<file path="config.mk">
export PLATFORM = ihp-sg13g2
export DESIGN_NAME = mem_stage
export DESIGN_NICKNAME = d
export VERILOG_FILES = /design/src/rtl/mem_stage.sv
export SDC_FILE = /design/constraint.sdc
export NUM_CORES = 1
export LEC_CHECK = 0
export BUFFER_PORTS_ARGS = -buffer_cell sg13g2_buf_4
export CAP_MARGIN = 20
export CORE_MARGIN = 22
export CORE_UTILIZATION = 30
export DETAILED_ROUTE_END_ITERATION = 7
export MAX_ROUTING_LAYER = Metal4
export SYNTH_ARGS = -nofsm -noshare
export SYNTH_HDL_FRONTEND = slang
export SYNTH_SLANG_ARGS = --single-unit
export TNS_END_PERCENT = 30
</file>
<file path="constraint.sdc">
create_clock -name clk -period 3.3 [get_ports clk]
set_input_delay 0.165 -clock clk [delete_from_list [all_inputs] [get_ports clk]]
set_output_delay 0.165 -clock clk [all_outputs]
set_load 0.01 [all_outputs]
</file>
<file path="src/rtl/mem_stage.sv">
// Memory pipeline stage: data-bus access, address exception checks, load extension
// and the M/W pipeline register.
module mem_stage (
    input  logic        clk,
    input  logic        reset,
    input  logic        Req,
    input  logic [31:0] EBase,
    input  logic [31:0] M_PC,
    input  logic [31:0] M_Ins,
    input  logic        M_DS,
    input  logic [4:0]  temp_M_ExcCode,
    input  logic        M_Exc_DMOv,
    input  logic [31:0] M_ALU_Y,
    input  logic [31:0] M_rt_fw,
    input  logic [31:0] M_HI,
    input  logic [31:0] M_LO,
    input  logic [4:0]  M_GRF_WA,
    input  logic [2:0]  M_WDSrc,
    input  logic [31:0] m_data_rdata,
    output logic [31:0] m_data_addr,
    output logic [31:0] m_data_wdata,
    output logic [3:0]  m_data_byteen,
    output logic [4:0]  M_ExcCode,
    output logic [31:0] M_GRF_WD,
    output logic [1:0]  M_Tnew,
    output logic [31:0] W_PC,
    output logic [31:0] W_Ins,
    output logic [4:0]  W_GRF_WA,
    output logic [31:0] W_GRF_WD
);
    localparam logic [5:0] OP_LW  = 6'b100011;
    localparam logic [5:0] OP_LH  = 6'b100001;
    localparam logic [5:0] OP_LHU = 6'b100101;
    localparam logic [5:0] OP_LB  = 6'b100000;
    localparam logic [5:0] OP_LBU = 6'b100100;
    localparam logic [5:0] OP_SW  = 6'b101011;
    localparam logic [5:0] OP_SH  = 6'b101001;
    localparam logic [5:0] OP_SB  = 6'b101000;

    logic [5:0]  op;
    logic        is_lw, is_lh, is_lhu, is_lb, is_lbu, is_sw, is_sh, is_sb;
    logic        is_load, is_store;
    logic        in_dm, in_tc0, in_tc1, in_ig, in_map, in_timer, is_count;
    logic        misalign, load_bad, store_bad;
    logic [15:0] half;
    logic [7:0]  byte_sel;
    logic [31:0] load_data;

    logic [31:0] w_pc_q, w_pc_d;
    logic [31:0] w_ins_q, w_ins_d;
    logic [4:0]  w_wa_q, w_wa_d;
    logic [31:0] w_wd_q, w_wd_d;

    assign op       = M_Ins[31:26];
    assign is_lw    = (op == OP_LW);
    assign is_lh    = (op == OP_LH);
    assign is_lhu   = (op == OP_LHU);
    assign is_lb    = (op == OP_LB);
    assign is_lbu   = (op == OP_LBU);
    assign is_sw    = (op == OP_SW);
    assign is_sh    = (op == OP_SH);
    assign is_sb    = (op == OP_SB);
    assign is_load  = is_lw | is_lh | is_lhu | is_lb | is_lbu;
    assign is_store = is_sw | is_sh | is_sb;

    assign m_data_addr = M_ALU_Y;

    assign in_dm    = (M_ALU_Y <= 32'h0000_2FFF);
    assign in_tc0   = (M_ALU_Y >= 32'h0000_7F00) && (M_ALU_Y <= 32'h0000_7F0B);
    assign in_tc1   = (M_ALU_Y >= 32'h0000_7F10) && (M_ALU_Y <= 32'h0000_7F1B);
    assign in_ig    = (M_ALU_Y >= 32'h0000_7F20) && (M_ALU_Y <= 32'h0000_7F23);
    assign in_map   = in_dm | in_tc0 | in_tc1 | in_ig;
    assign in_timer = in_tc0 | in_tc1;
    // Timer count registers are read-only from the bus.
    assign is_count = (M_ALU_Y == 32'h0000_7F08) || (M_ALU_Y == 32'h0000_7F18);

    assign misalign = ((is_lw | is_sw) & (M_ALU_Y[1:0] != 2'b00)) |
                      ((is_lh | is_lhu | is_sh) & M_ALU_Y[0]);

    assign load_bad  = is_load & (misalign | M_Exc_DMOv | ~in_map |
                                  (~is_lw & in_timer));
    assign store_bad = is_store & (misalign | M_Exc_DMOv | ~in_map |
                                   (~is_sw & in_timer) | is_count);

    always_comb begin
        if (temp_M_ExcCode != 5'd0) M_ExcCode = temp_M_ExcCode;
        else if (load_bad)          M_ExcCode = 5'd4;
        else if (store_bad)         M_ExcCode = 5'd5;
        else                        M_ExcCode = 5'd0;
    end

    always_comb begin
        m_data_byteen = 4'b0000;
        m_data_wdata  = M_rt_fw;
        if (is_sh) m_data_wdata = {2{M_rt_fw[15:0]}};
        if (is_sb) m_data_wdata = {4{M_rt_fw[7:0]}};
        if (reset && !Req && M_ExcCode == 5'd0) begin
            if (is_sw)      m_data_byteen = 4'b1111;
            else if (is_sh) m_data_byteen = 4'b0011 << M_ALU_Y[1:0];
            else if (is_sb) m_data_byteen = 4'b0001 << M_ALU_Y[1:0];
        end
    end

    always_comb begin
        case (M_WDSrc)
            3'b001:  M_GRF_WD = 32'd0;
            3'b010:  M_GRF_WD = M_PC + 32'd8;
            3'b011:  M_GRF_WD = M_HI;
            3'b100:  M_GRF_WD = M_LO;
            default: M_GRF_WD = M_ALU_Y;
        endcase
    end

    assign M_Tnew = (M_WDSrc == 3'b001) ? 2'd1 : 2'd0;

    always_comb begin
        half = M_ALU_Y[1] ? m_data_rdata[31:16] : m_data_rdata[15:0];
        case (M_ALU_Y[1:0])
            2'b00:   byte_sel = m_data_rdata[7:0];
            2'b01:   byte_sel = m_data_rdata[15:8];
            2'b10:   byte_sel = m_data_rdata[23:16];
            default: byte_sel = m_data_rdata[31:24];
        endcase
        if (is_lh)       load_data = {{16{half[15]}}, half};
        else if (is_lhu) load_data = {16'd0, half};
        else if (is_lb)  load_data = {{24{byte_sel[7]}}, byte_sel};
        else if (is_lbu) load_data = {24'd0, byte_sel};
        else             load_data = m_data_rdata;
    end

    always_comb begin
        w_pc_d  = M_PC;
        w_ins_d = M_Ins;
        w_wa_d  = (M_ExcCode != 5'd0) ? 5'd0 : M_GRF_WA;
        w_wd_d  = is_load ? load_data : M_GRF_WD;
        if (Req) begin
            w_pc_d  = EBase;
            w_ins_d = 32'd0;
            w_wa_d  = 5'd0;
            w_wd_d  = 32'd0;
        end
    end

    always_ff @(posedge clk) begin
        if (!reset) begin
            w_pc_q  <= 32'd0;
            w_ins_q <= 32'd0;
            w_wa_q  <= 5'd0;
            w_wd_q  <= 32'd0;
        end else begin
            w_pc_q  <= w_pc_d;
            w_ins_q <= w_ins_d;
            w_wa_q  <= w_wa_d;
            w_wd_q  <= w_wd_d;
        end
    end

    assign W_PC     = w_pc_q;
    assign W_Ins    = w_ins_q;
    assign W_GRF_WA = w_wa_q;
    assign W_GRF_WD = w_wd_q;

    // The delay-slot flag is consumed by CP0 directly, not by this stage.
    logic unused_ds;
    assign unused_ds = M_DS;
endmodule

</file>
-- After elaboration in Yosys (flattened, before gate mapping)
Index checks and enable logic that the tools add are counted.
- register bits after elaboration: 101
- bits in latches: 0
- memory bits (writable): 0
- ROM bits: 0
- output and inout bits: 208
- memories kept: 0
- add/subtract/negate cells: 1
- $mul: 0
- divide/modulo/power cells: 0
- magnitude comparators: 7
- eq/ne operators: 16
- shift operators: 2
- muxes and demuxes: 19
- bitwise logic cells: 29
- reductions and logical operators: 14
- operators by type and width (operator ; count):
    32-bit 2-to-1 mux ; 8
    32-bit one-hot mux with 4 select lines ; 1
    32-bit by 15-bit >= comparator with 1-bit output, second input constant ; 3
    32-bit by 15-bit less-or-equal comparator with 1-bit output, second input constant ; 3
    32-bit by 15-bit equality test with 1-bit output, second input constant ; 2
    6-bit equality test, second input constant ; 8
    32-bit by 4-bit adder with 32-bit output, second input constant ; 1
    32-bit by 14-bit less-or-equal comparator with 1-bit output, second input constant ; 1
    8-bit one-hot mux with 3 select lines ; 1
    1-bit bitwise OR ; 19
    16-bit 2-to-1 mux ; 1
    4-bit 2-to-1 mux ; 4
    5-bit nonzero test ; 2
    1-bit AND ; 6
    3-bit by 2-bit equality test with 1-bit output, second input constant ; 2
    3-bit 2-to-1 mux ; 2
    1-bit logical AND ; 5
    5-bit logical NOT ; 1
    5-bit 2-to-1 mux ; 1
    1-bit NOT ; 4
    1-bit by 2-bit << shifter with 4-bit output, first input constant ; 1
    2-bit by 2-bit << shifter with 4-bit output, first input constant ; 1
    3-bit by 1-bit equality test with 1-bit output, second input constant ; 1
    3-bit equality test, second input constant ; 1
    9 further kinds ; 9

-- Longest topological paths before layout
Gate-level depths: netlist (run 1).
- depth in word-level cells: 16
- depth in mapped cells: 10
- gate-level depth less buffers: 6

-- Least setup slack after synthesis (run 1)
Ideal clock, no wire load.
- path kind: in2reg
- start point: input M_PC[4]
- end point: register w_wd_q[21], in the netlist W_GRF_WD[21]
- library setup time: 0.138 ns
- arrival: 1.211 ns
- slack: 1.951 ns
- stages on the path: 8
- buffers on the path: 2
- cell sequence: buf_8 > nand4_1 > buf_2 > nor4_2 > nand4_1 > or3_1 > a21o_1 > a221oi_1
- word-level cells in the longest chain between the ends: 3
- ends and longest elaborated chain (item ; RTL line ; text):
    start: declaration ; 8 ; input logic [31:0] M_PC,
    32-bit by 4-bit adder with 32-bit output ; 107 ; 3'b010: M_GRF_WD = M_PC + 32'd8;
    32-bit one-hot mux with 4 select lines ; 105 ; case (M_WDSrc)
    32-bit 2-to-1 mux ; 135 ; w_wd_d = is_load ? load_data : M_GRF_WD;
    end signal: assignment ; 154 ; w_wd_q <= w_wd_d;
    end: declaration ; 52 ; logic [31:0] w_wd_q, w_wd_d;
Every way passes these cells.
A chain may end at the register's enable or synchronous reset.

-- Final worst setup path (run 1)
- start point: input M_WDSrc[0]
- end point: output M_GRF_WD[28]
- word-level cells in the longest chain between the ends: 2
- ends and longest elaborated chain (item ; RTL line ; text):
    start: declaration ; 18 ; input logic [2:0] M_WDSrc,
    3-bit equality test, or another cell as far along ; 105 ;
    32-bit one-hot mux with 4 select lines * ; 105 ;
    end: declaration ; 24 ; output logic [31:0] M_GRF_WD,
Mark *: on every way between the ends. The rest lies on a longest branch, timed or not.

==> qor.yml, run 1 <==
peakVddDrop_v: 0.00369
nNetsFinal: 1748
cp.arrival_ps: 1810
slowest_stage: "nor2_1"
worst_pin_slew_ps: 861
drcViolationCount: 0
finalHoldViolations: 0
synth_area_leader_cell: "dfrbpq_1"
die_w_um: 252
first_iter_violations: 493
setup_tns_ps: 0
cts_buffers: 17
critPathMaxStageDelay_ps: 290
grt_usage: 0.153
die_area_um2: 63400
drt-total-wl_um: 54500
final_util: 0.507
nWellTaps: 0
cts_resized: 0
worstHoldStart: "M_GRF_WA[1]"
num_vias: 8365
start_kind: "input pin"
setup_viol: 0
post-route-period-util: 0.597
ys_seq_area_frac: 0.382
yosys.cell_types.count: 34
synth_area_leaders: "dfrbpq_1, mux2_1, and2_1, buf_1, a221oi_1"
finalCriticalPeriod_ps: 1970
synth_cells: 899
synth.most_common_cell: "buf_1"
multi_input_area_um2: 6860
clock_power_share: 0.314
ioPinCount: 482
max_cap_violations: 0
crit_chain: "buf_4, nor2_1, buf_2, buf_1, buf_1, buf_1, nand2b_1, o21ai_1, a21oi_1, nor2_1, inv_1, buf_4"
num-fill-cells: 2460
slew_violations: 0
fp.dieH_um: 252
outcome: "finished, violations left"
avgSynthCellArea_um2: 14.4
drv_fanout: 1
avgRoutedWirePerCell_um: 36.7
syn_area_um2: 13000
diodes: 0
power.share.sequential: 0.475
crit_type: "input pin to primary output"
rows: 54
hold_end: "W_GRF_WA[1]"
leakagePower_nw: 1490
core_um2: 42300
min_delay_path_depth: 2
comb_power_share: 0.210
grt_max_degree: 17
worstPathMaxFanout: 8
worst_hold_path_type: "input pin to register"
cp.required_ps: 3130
placedCellCount: 1427
cts_tree: "done"
cts-hold-fix-buffers: 24
crit_top_cell: "buf_1"
synth-seq-cells: 101
cts_buffer_depth: 2
clockRootBuffer: "buf_8"
antenna_found_initial: 0
synth.top_cell.area_share: 0.382
wl_metal2_um: 29500
ant_nets: 0
postCtsSetupRepairBufs: 0
max_clock_freq_ghz: 0.507
slew_headroom: 0.657
p_int_mw: 2.88
grt_overflow: 0
synth_common_cells: "buf_1, dfrbpq_1, and2_1, o21ai_1, mux2_1"
grt_pass1_vias: 8587
rsz0062_at_grt: "false"
drt-pass1-iter-count: 5
cp-end-kind: "primary output"
failed_checks: "fanout limit"
via_per_inst: 5.64
dp.final_hpwl_um: 47800
gp_congestion: 0.806
instances_no_fill: 1483
drive_gt1_frac: 0.339
grt_pass1_wl_um: 73600
htreeDepth: 4
initial_core_util: 0.306
p_switching_mw: 0.769
seq_area_um2: 4950
clk_pin_slew_ps: 30
port_buffers: 479
ys.flop_type: "dfrbpq_1"
synth_warnings: 1
cpLargestDelayFamily: "buffers and inverters"
power_density_nw_per_um2: 170
route.metal3.wl_um: 23700
wl_metal4_um: 1280
p_sw_frac: 0.210
syn2layout_area_growth_pct: 65.7
critPathBufInv: 7
cts_sinks: 101
final cells by class:
class / instances / area share
multi-input cells: 641 / 0.319
clock inverters: 11 / 0.00279
flip-flops and latches: 101 / 0.230
tie cells: 102 / 0.0345
inverters: 28 / 0.00710
clock buffers: 17 / 0.0349
repair buffers: 583 / 0.371
metrics by stage:
stage	area, µm²	total power, mW	hold slack [ps]	setup slack, ps
after detailed placement	20200	2.50	316	1380
after global routing	21500	3.79	0.981	1230
after global placement	20200	2.49	315	1420
final	21500	3.65	19.0	1330
after floorplan	13700	2.03	252	1950
after CTS	21400	3.68	0.264	1380
state kept, by name (all words and copies together) (netlist names):
| signal | cells |
|---|---|
| W_GRF_WA | 5 |
| W_PC | 32 |
| W_Ins | 32 |
| W_GRF_WD | 32 |
cells in the final DEF (no fill, tap or decap), types with 3 or more instances in the layout:
cell type	count
a221oi_1	49
nand2_1	58
mux2_1	62
and3_1	6
nand4_1	13
dlygate4sd3_1	28
nor4_2	3
a21oi_1	60
a22oi_1	22
tiehi	101
o21ai_1	73
or2_1	6
or4_1	5
nor2b_1	11
nor4_1	6
or3_1	4
xor2_1	8
buf_1	75
and4_1	3
a21o_1	15
nand3b_1	3
dfrbpq_1	101
buf_4	479
nor3_1	10
xnor2_1	16
nand2b_1	37
and2_1	98
nand3_1	10
inv_1	39
nor2_1	60
buf_16	16
power groups by stage:
stage	combinational, mW	clock (mW)	sequential, mW
after global placement	0.739	0	1.75
after detailed placement	0.745	0	1.75
final	0.769	1.15	1.74
after floorplan	0.269	0	1.76
after global routing	0.826	1.22	1.74
after CTS	0.766	1.18	1.74
per-layer routing:
layer / share of wire / GRT usage / vias to the layer above
Metal3: 0.44 / 0.171 / 184
Metal1: - / - / 4220
Metal5: 0 / - / -
Metal4: 0.024 / 0.00391 / 0
Metal2: 0.54 / 0.278 / 3961
cells by family after synthesis:
group | Yosys count | synth area share
buf+inv | 155 | 0.0878
simple gates | 334 | 0.230
flops | 101 | 0.382
compound gates | 220 | 0.182
other cells | 2 | 0.00112
xor+xnor | 24 | 0.0269
mux | 63 | 0.0897
worst max-delay path by stage:
stage | startpoint | endpoint | slack (ps) | cells after the start
detailed placement | M_PC[5] | M_GRF_WD[21] | 1380 | 8
CTS | M_PC[5] | M_GRF_WD[21] | 1380 | 8
global route | M_WDSrc[0] | M_GRF_WD[26] | 1230 | 10
finish | M_WDSrc[0] | M_GRF_WD[28] | 1330 | 12
floorplan | M_PC[4] | W_GRF_WD[21] | 1950 | 8
global placement | M_WDSrc[0] | M_GRF_WD[28] | 1420 | 12
(Power assumes the default switching activity.)
==> run 2, diff against run 1 <==
Clock period 3.3 ns to 2 ns, I/O delays scaled along.
==> run 2 against run 1 <==
  * Flip-flop and latch count unchanged
  * Design area up 1.8%
  * Hold slack worse by 13 ps
  * Power up 66%
  * Final cell count up 2.0%
  * Clock-buffer cell count unchanged
  * First-iteration DRC count up 12%
  * Largest cell class unchanged
  * Non-clock buffer count up 29
  * Sequential power up 64%
  * Critical path depth down 2
  * The flow still finishes with violations (fanout limit)
  * Wire length up 1.2%
  * Clock power up 65%
==> qor.yml, run 2 (synthesized netlist as in run 1, its figures left out) <==
outcome: "finished, violations left"
failed_checks: "fanout limit"
gp_congestion: 0.801  # -0.58%
rsz0062_at_grt: "false"
postCtsSetupRepairBufs: 0  # unchanged
rows: 54  # unchanged
die_area_um2: 63400  # unchanged
avgRoutedWirePerCell_um: 36.5  # -0.76%
drt-pass1-iter-count: 4  # -1
initial_core_util: 0.306  # unchanged
drv_fanout: 1  # unchanged
post-route-period-util: 0.937
multi_input_area_um2: 6860  # unchanged
nWellTaps: 0  # unchanged
finalHoldViolations: 0  # unchanged
dpl_cell_area_um2: 20300  # +0.38%
clk_pin_slew_ps: 30  # about the same
max_clock_freq_ghz: 0.533
htreeDepth: 4  # unchanged
critPathMaxStageDelay_ps: 380  # +90 ps
setup_tns_ps: 0  # unchanged
drive_gt1_frac: 0.333  # -0.00517
num-fill-cells: 2482  # +0.89%
diodes: 0  # unchanged
drcViolationCount: 0  # unchanged
grt_overflow: 0  # unchanged
max_cap_violations: 0  # unchanged
placedCellCount: 1437  # +0.70%
nNetsFinal: 1777  # +1.7%
cp-end-kind: "primary output"
final_util: 0.516  # +0.00913
setup_viol: 0  # unchanged
grt_max_degree: 17  # unchanged
grt_pass1_vias: 8787  # +2.3%
dp_worst_setup_slack_ps: 262  # -1120 ps
instances_no_fill: 1512  # +2.0%
core_um2: 42300  # unchanged
num_vias: 8552  # +2.2%
leakagePower_nw: 1470  # -1.4%
start_kind: "input pin"
power_density_nw_per_um2: 278  # +63%
worst_hold_path_type: "input pin to register"
slowest_stage: "dlygate4sd3_1"
syn2layout_area_growth_pct: 68.7
cts_tree: "done"
via_per_inst: 5.66  # +0.27%
design_area_um2: 21900  # +1.8%
cts_sinks: 101  # unchanged
ioPinCount: 482  # unchanged
final_cell_mix: "buf_4, dfrbpq_1, tiehi, and2_1, buf_1"
first_iter_violations: 552  # +12%
cp.arrival_ps: 1770  # -40 ps
crit_chain: "dlygate4sd3_1, buf_4, buf_1, or2_1, nor2_1, a21oi_1, o21ai_1, a22oi_1, and2_1, buf_4"
worst_slack_ps: 125  # -1200 ps
clockRootBuffer: "buf_8"
finalCriticalPeriod_ps: 1870
dp.final_hpwl_um: 48000  # +0.49%
port_buffers: 479  # unchanged
cts_buffers: 17  # unchanged
crit_top_cell: "buf_4"
worstPathMaxFanout: 8  # unchanged
fp.dieH_um: 252  # unchanged
crit_type: "input pin to primary output"
cts_buffer_depth: 2  # unchanged
peakVddDrop_v: 0.00839  # +130%
worst_pin_slew_ps: 389  # -472 ps
final_common_cell: "buf_4"
seq_area_um2: 4950  # unchanged
die_w_um: 252  # unchanged
slew_headroom: 0.845  # +0.188
slew_violations: 0  # unchanged
min_delay_path_depth: 3  # +1
drt-total-wl_um: 55100  # +1.2%
grt_pass1_wl_um: 75300  # +2.2%
ant_nets: 0  # unchanged
antenna_found_initial: 0  # unchanged
grt_usage: 0.156  # +0.00304
cp.required_ps: 1900  # -1230 ps
-- run 2: cell types whose count changed in the layout (fill, tap and decap cells not counted) --
cell           change
dlygate4sd3_1     +19
buf_2              +2
buf_1              +8
-- run 2: repair_timing --
action | 4_1_cts | 5_1_grt
hold endpoints to repair | 47 | 0
hold buffers | 47 | 0
resized for setup | 0 | 0
-- run 2: path summary, 6_finish.rpt --
check | startpoint | endpoint | slack [ps]
setup / recovery | M_Ins[28] | m_data_byteen[1] | 130
hold / removal | m_data_rdata[19] | W_GRF_WD[19] | 7
-- run 2: critical path, delay by kind of cell --
kind                   cells  cell delay (ps)
and+or+nand+nor            3              600
AOI/OAI and AO/OA          3              380
buffers and inverters      4              690
-- run 2: layout make-up --
class                      count  area share
inverter                      28     0.00697
clock buffer                  17      0.0343
tie                          102      0.0339
timing repair buffer         612       0.382
clock inverter                11     0.00274
sequential                   101       0.226
multi-input combinational    641       0.314
-- run 2: stage by stage --
step                hold WS [ps]  power (mW)
floorplan                    187        3.35
global placement             250        4.11
detailed placement           250        4.12
CTS                        0.635        6.13
global route                6.17        6.28
finish                      6.52        6.07
-- run 2: report_power, final --
part | internal (mW) | total, mW | switching, mW
Combinational | 0.720 | 1.30 | 0.582
Sequential | 2.85 | 2.86 | 0.0190
Clock | 1.22 | 1.90 | 0.689
-- run 2: metal layers --
layer	vias to the layer above	routed length (µm)	GRT usage
Metal5	-	0	-
Metal4	0	1550	0.00175
Metal3	250	23900	0.173
Metal2	4020	29600	0.287
Metal1	4282	-	-
==> run 3, diff against run 2 <==
Clock period 2 ns to 2.2 ns, I/O delays scaled along.
==> run 3 against run 2 <==
  * The run still ends with fanout limit unresolved
  * Flip-flop and latch count unchanged
  * Wire length increased by 0.42%
  * First-iteration DRC count increased by 13%
  * Via count decreased by 0.74%
  * Critical path type unchanged
  * Critical endpoint is now M_GRF_WD[25]
  * Largest cell class unchanged
  * Largest power group unchanged
==> qor.yml, run 3 (synthesized netlist as in run 1, its figures left out) <==
p_sw_frac: 0.212  # about the same
worst_pin_slew_ps: 445  # +56.2 ps
grt_usage: 0.157  # +0.00104
leakagePower_nw: 1460  # -0.54%
power.share.sequential: 0.472  # about the same
die_w_um: 252  # unchanged
num-fill-cells: 2518  # +1.5%
dp.final_hpwl_um: 48000  # about the same
cp.arrival_ps: 1710  # -60 ps
rsz0062_at_grt: "false"
worst_hold_path_type: "input pin to register"
cp.required_ps: 2090  # +190 ps
finalPower_mw: 5.52  # -9.2%
p_switching_mw: 1.17  # -9.2%
cpLargestDelayFamily: "simple AND/OR/NAND/NOR gates"
start_kind: "input pin"
grt_overflow: 0  # unchanged
cts_sinks: 101  # unchanged
clk_pin_slew_ps: 30  # about the same
slew_headroom: 0.822  # -0.0224
drive_gt1_frac: 0.337  # +0.00377
dpl_cell_area_um2: 20300  # -0.15%
core_um2: 42300  # unchanged
avgRoutedWirePerCell_um: 36.8  # +0.95%
grt_pass1_wl_um: 75700  # +0.62%
peakVddDrop_v: 0.00502  # -40%
slowest_stage: "nand4_1"
failed_checks: "fanout limit"
setup_viol: 0  # unchanged
port_buffers: 479  # unchanged
ioPinCount: 482  # unchanged
finalCriticalPeriod_ps: 1820
htreeDepth: 4  # unchanged
max_clock_freq_ghz: 0.551
initial_core_util: 0.306  # unchanged
nNetsFinal: 1769  # -0.45%
post-route-period-util: 0.826
slew_violations: 0  # unchanged
syn2layout_area_growth_pct: 68.1
gp_congestion: 0.806  # +0.57%
wl_metal2_um: 29400  # -0.74%
power_density_nw_per_um2: 253  # -8.8%
final_common_cell: "buf_4"
crit_type: "input pin to primary output"
via_per_inst: 5.64  # -0.21%
comb_power_share: 0.213  # about the same
setup_tns_ps: 0  # unchanged
ant_nets: 0  # unchanged
drv_fanout: 1  # unchanged
crit_chain: "buf_4, nand4_1, buf_1, nor4_2, nand4_1, xnor2_1, a21oi_1, inv_1, buf_4"
final_cell_mix: "buf_4, dfrbpq_1, tiehi, and2_1, buf_1"
cts-hold-fix-buffers: 44  # -6.4%
design_area_um2: 21800  # -0.37%
clock_power_share: 0.314  # about the same
fp.dieH_um: 252  # unchanged
cts_buffers: 17  # unchanged
drt-pass1-iter-count: 5  # +1
cts_buffer_depth: 2  # unchanged
worstPathMaxFanout: 6  # -2
critPathBufInv: 4  # unchanged
rows: 54  # unchanged
route.metal3.wl_um: 23800  # -0.56%
die_area_um2: 63400  # unchanged
cts_resized: 0  # unchanged
grt_max_degree: 17  # unchanged
cts_tree: "done"
finalHoldViolations: 0  # unchanged
max_cap_violations: 0  # unchanged
critPathMaxStageDelay_ps: 340  # -40 ps
p_int_mw: 4.34  # -9.1%
instances_no_fill: 1504  # -0.53%
cp-end-kind: "primary output"
placedCellCount: 1432  # -0.35%
diodes: 0  # unchanged
clockRootBuffer: "buf_8"
wl_metal4_um: 2140  # +37%
antenna_found_initial: 0  # unchanged
nWellTaps: 0  # unchanged
postCtsSetupRepairBufs: 0  # unchanged
num_vias: 8489  # -0.74%
drt-total-wl_um: 55300  # +0.42%
worstHoldStart: "m_data_rdata[17]"
grt_pass1_vias: 8723  # -0.73%
drcViolationCount: 0  # unchanged
outcome: "finished, violations left"
crit_path_start: "M_PC[5]"
hold_ws_ps: 7.16  # +0.646 ps
first_iter_violations: 626  # +13%
-- run 3: power by group through the flow --
| stage | logic, mW | registers [mW] | clock network (mW) |
|---|---|---|---|
| after floorplan | 0.403 | 2.64 | 0 |
| after global placement | 1.12 | 2.62 | 0 |
| after detailed placement | 1.12 | 2.63 | 0 |
| after CTS | 1.18 | 2.60 | 1.78 |
| after global routing | 1.27 | 2.61 | 1.85 |
| final | 1.18 | 2.60 | 1.73 |
-- run 3: layout make-up --
class | count | area (µm²) | share of cell area
flip-flops and latches | 101 | 4950 | 0.227
inverters | 28 | 152 | 0.00700
clock buffers | 17 | 749 | 0.0344
multi-input cells | 641 | 6860 | 0.315
repair buffers | 604 | 8270 | 0.380
clock inverters | 11 | 59.9 | 0.00275
tie cells | 102 | 740 | 0.0340
-- run 3: worst paths after layout --
| kind | endpoint | slack [ps] | depth (start not counted) |
|---|---|---|---|
| min | W_GRF_WD[17] | 7 | 3 |
| max | M_GRF_WD[25] | 380 | 9 |
-- run 3: layer usage --
metal   global-route usage  part of all wire
Metal2               0.290              0.53
Metal3               0.171              0.43
Metal4             0.00468             0.039
Metal5                   -                 0
-- run 3: metrics by stage --
step	setup WS, ps	util
after floorplan	906	-
after global routing	251	0.515
after detailed placement	363	0.478
after CTS	396	0.515
final	384	0.515
after global placement	420	0.478
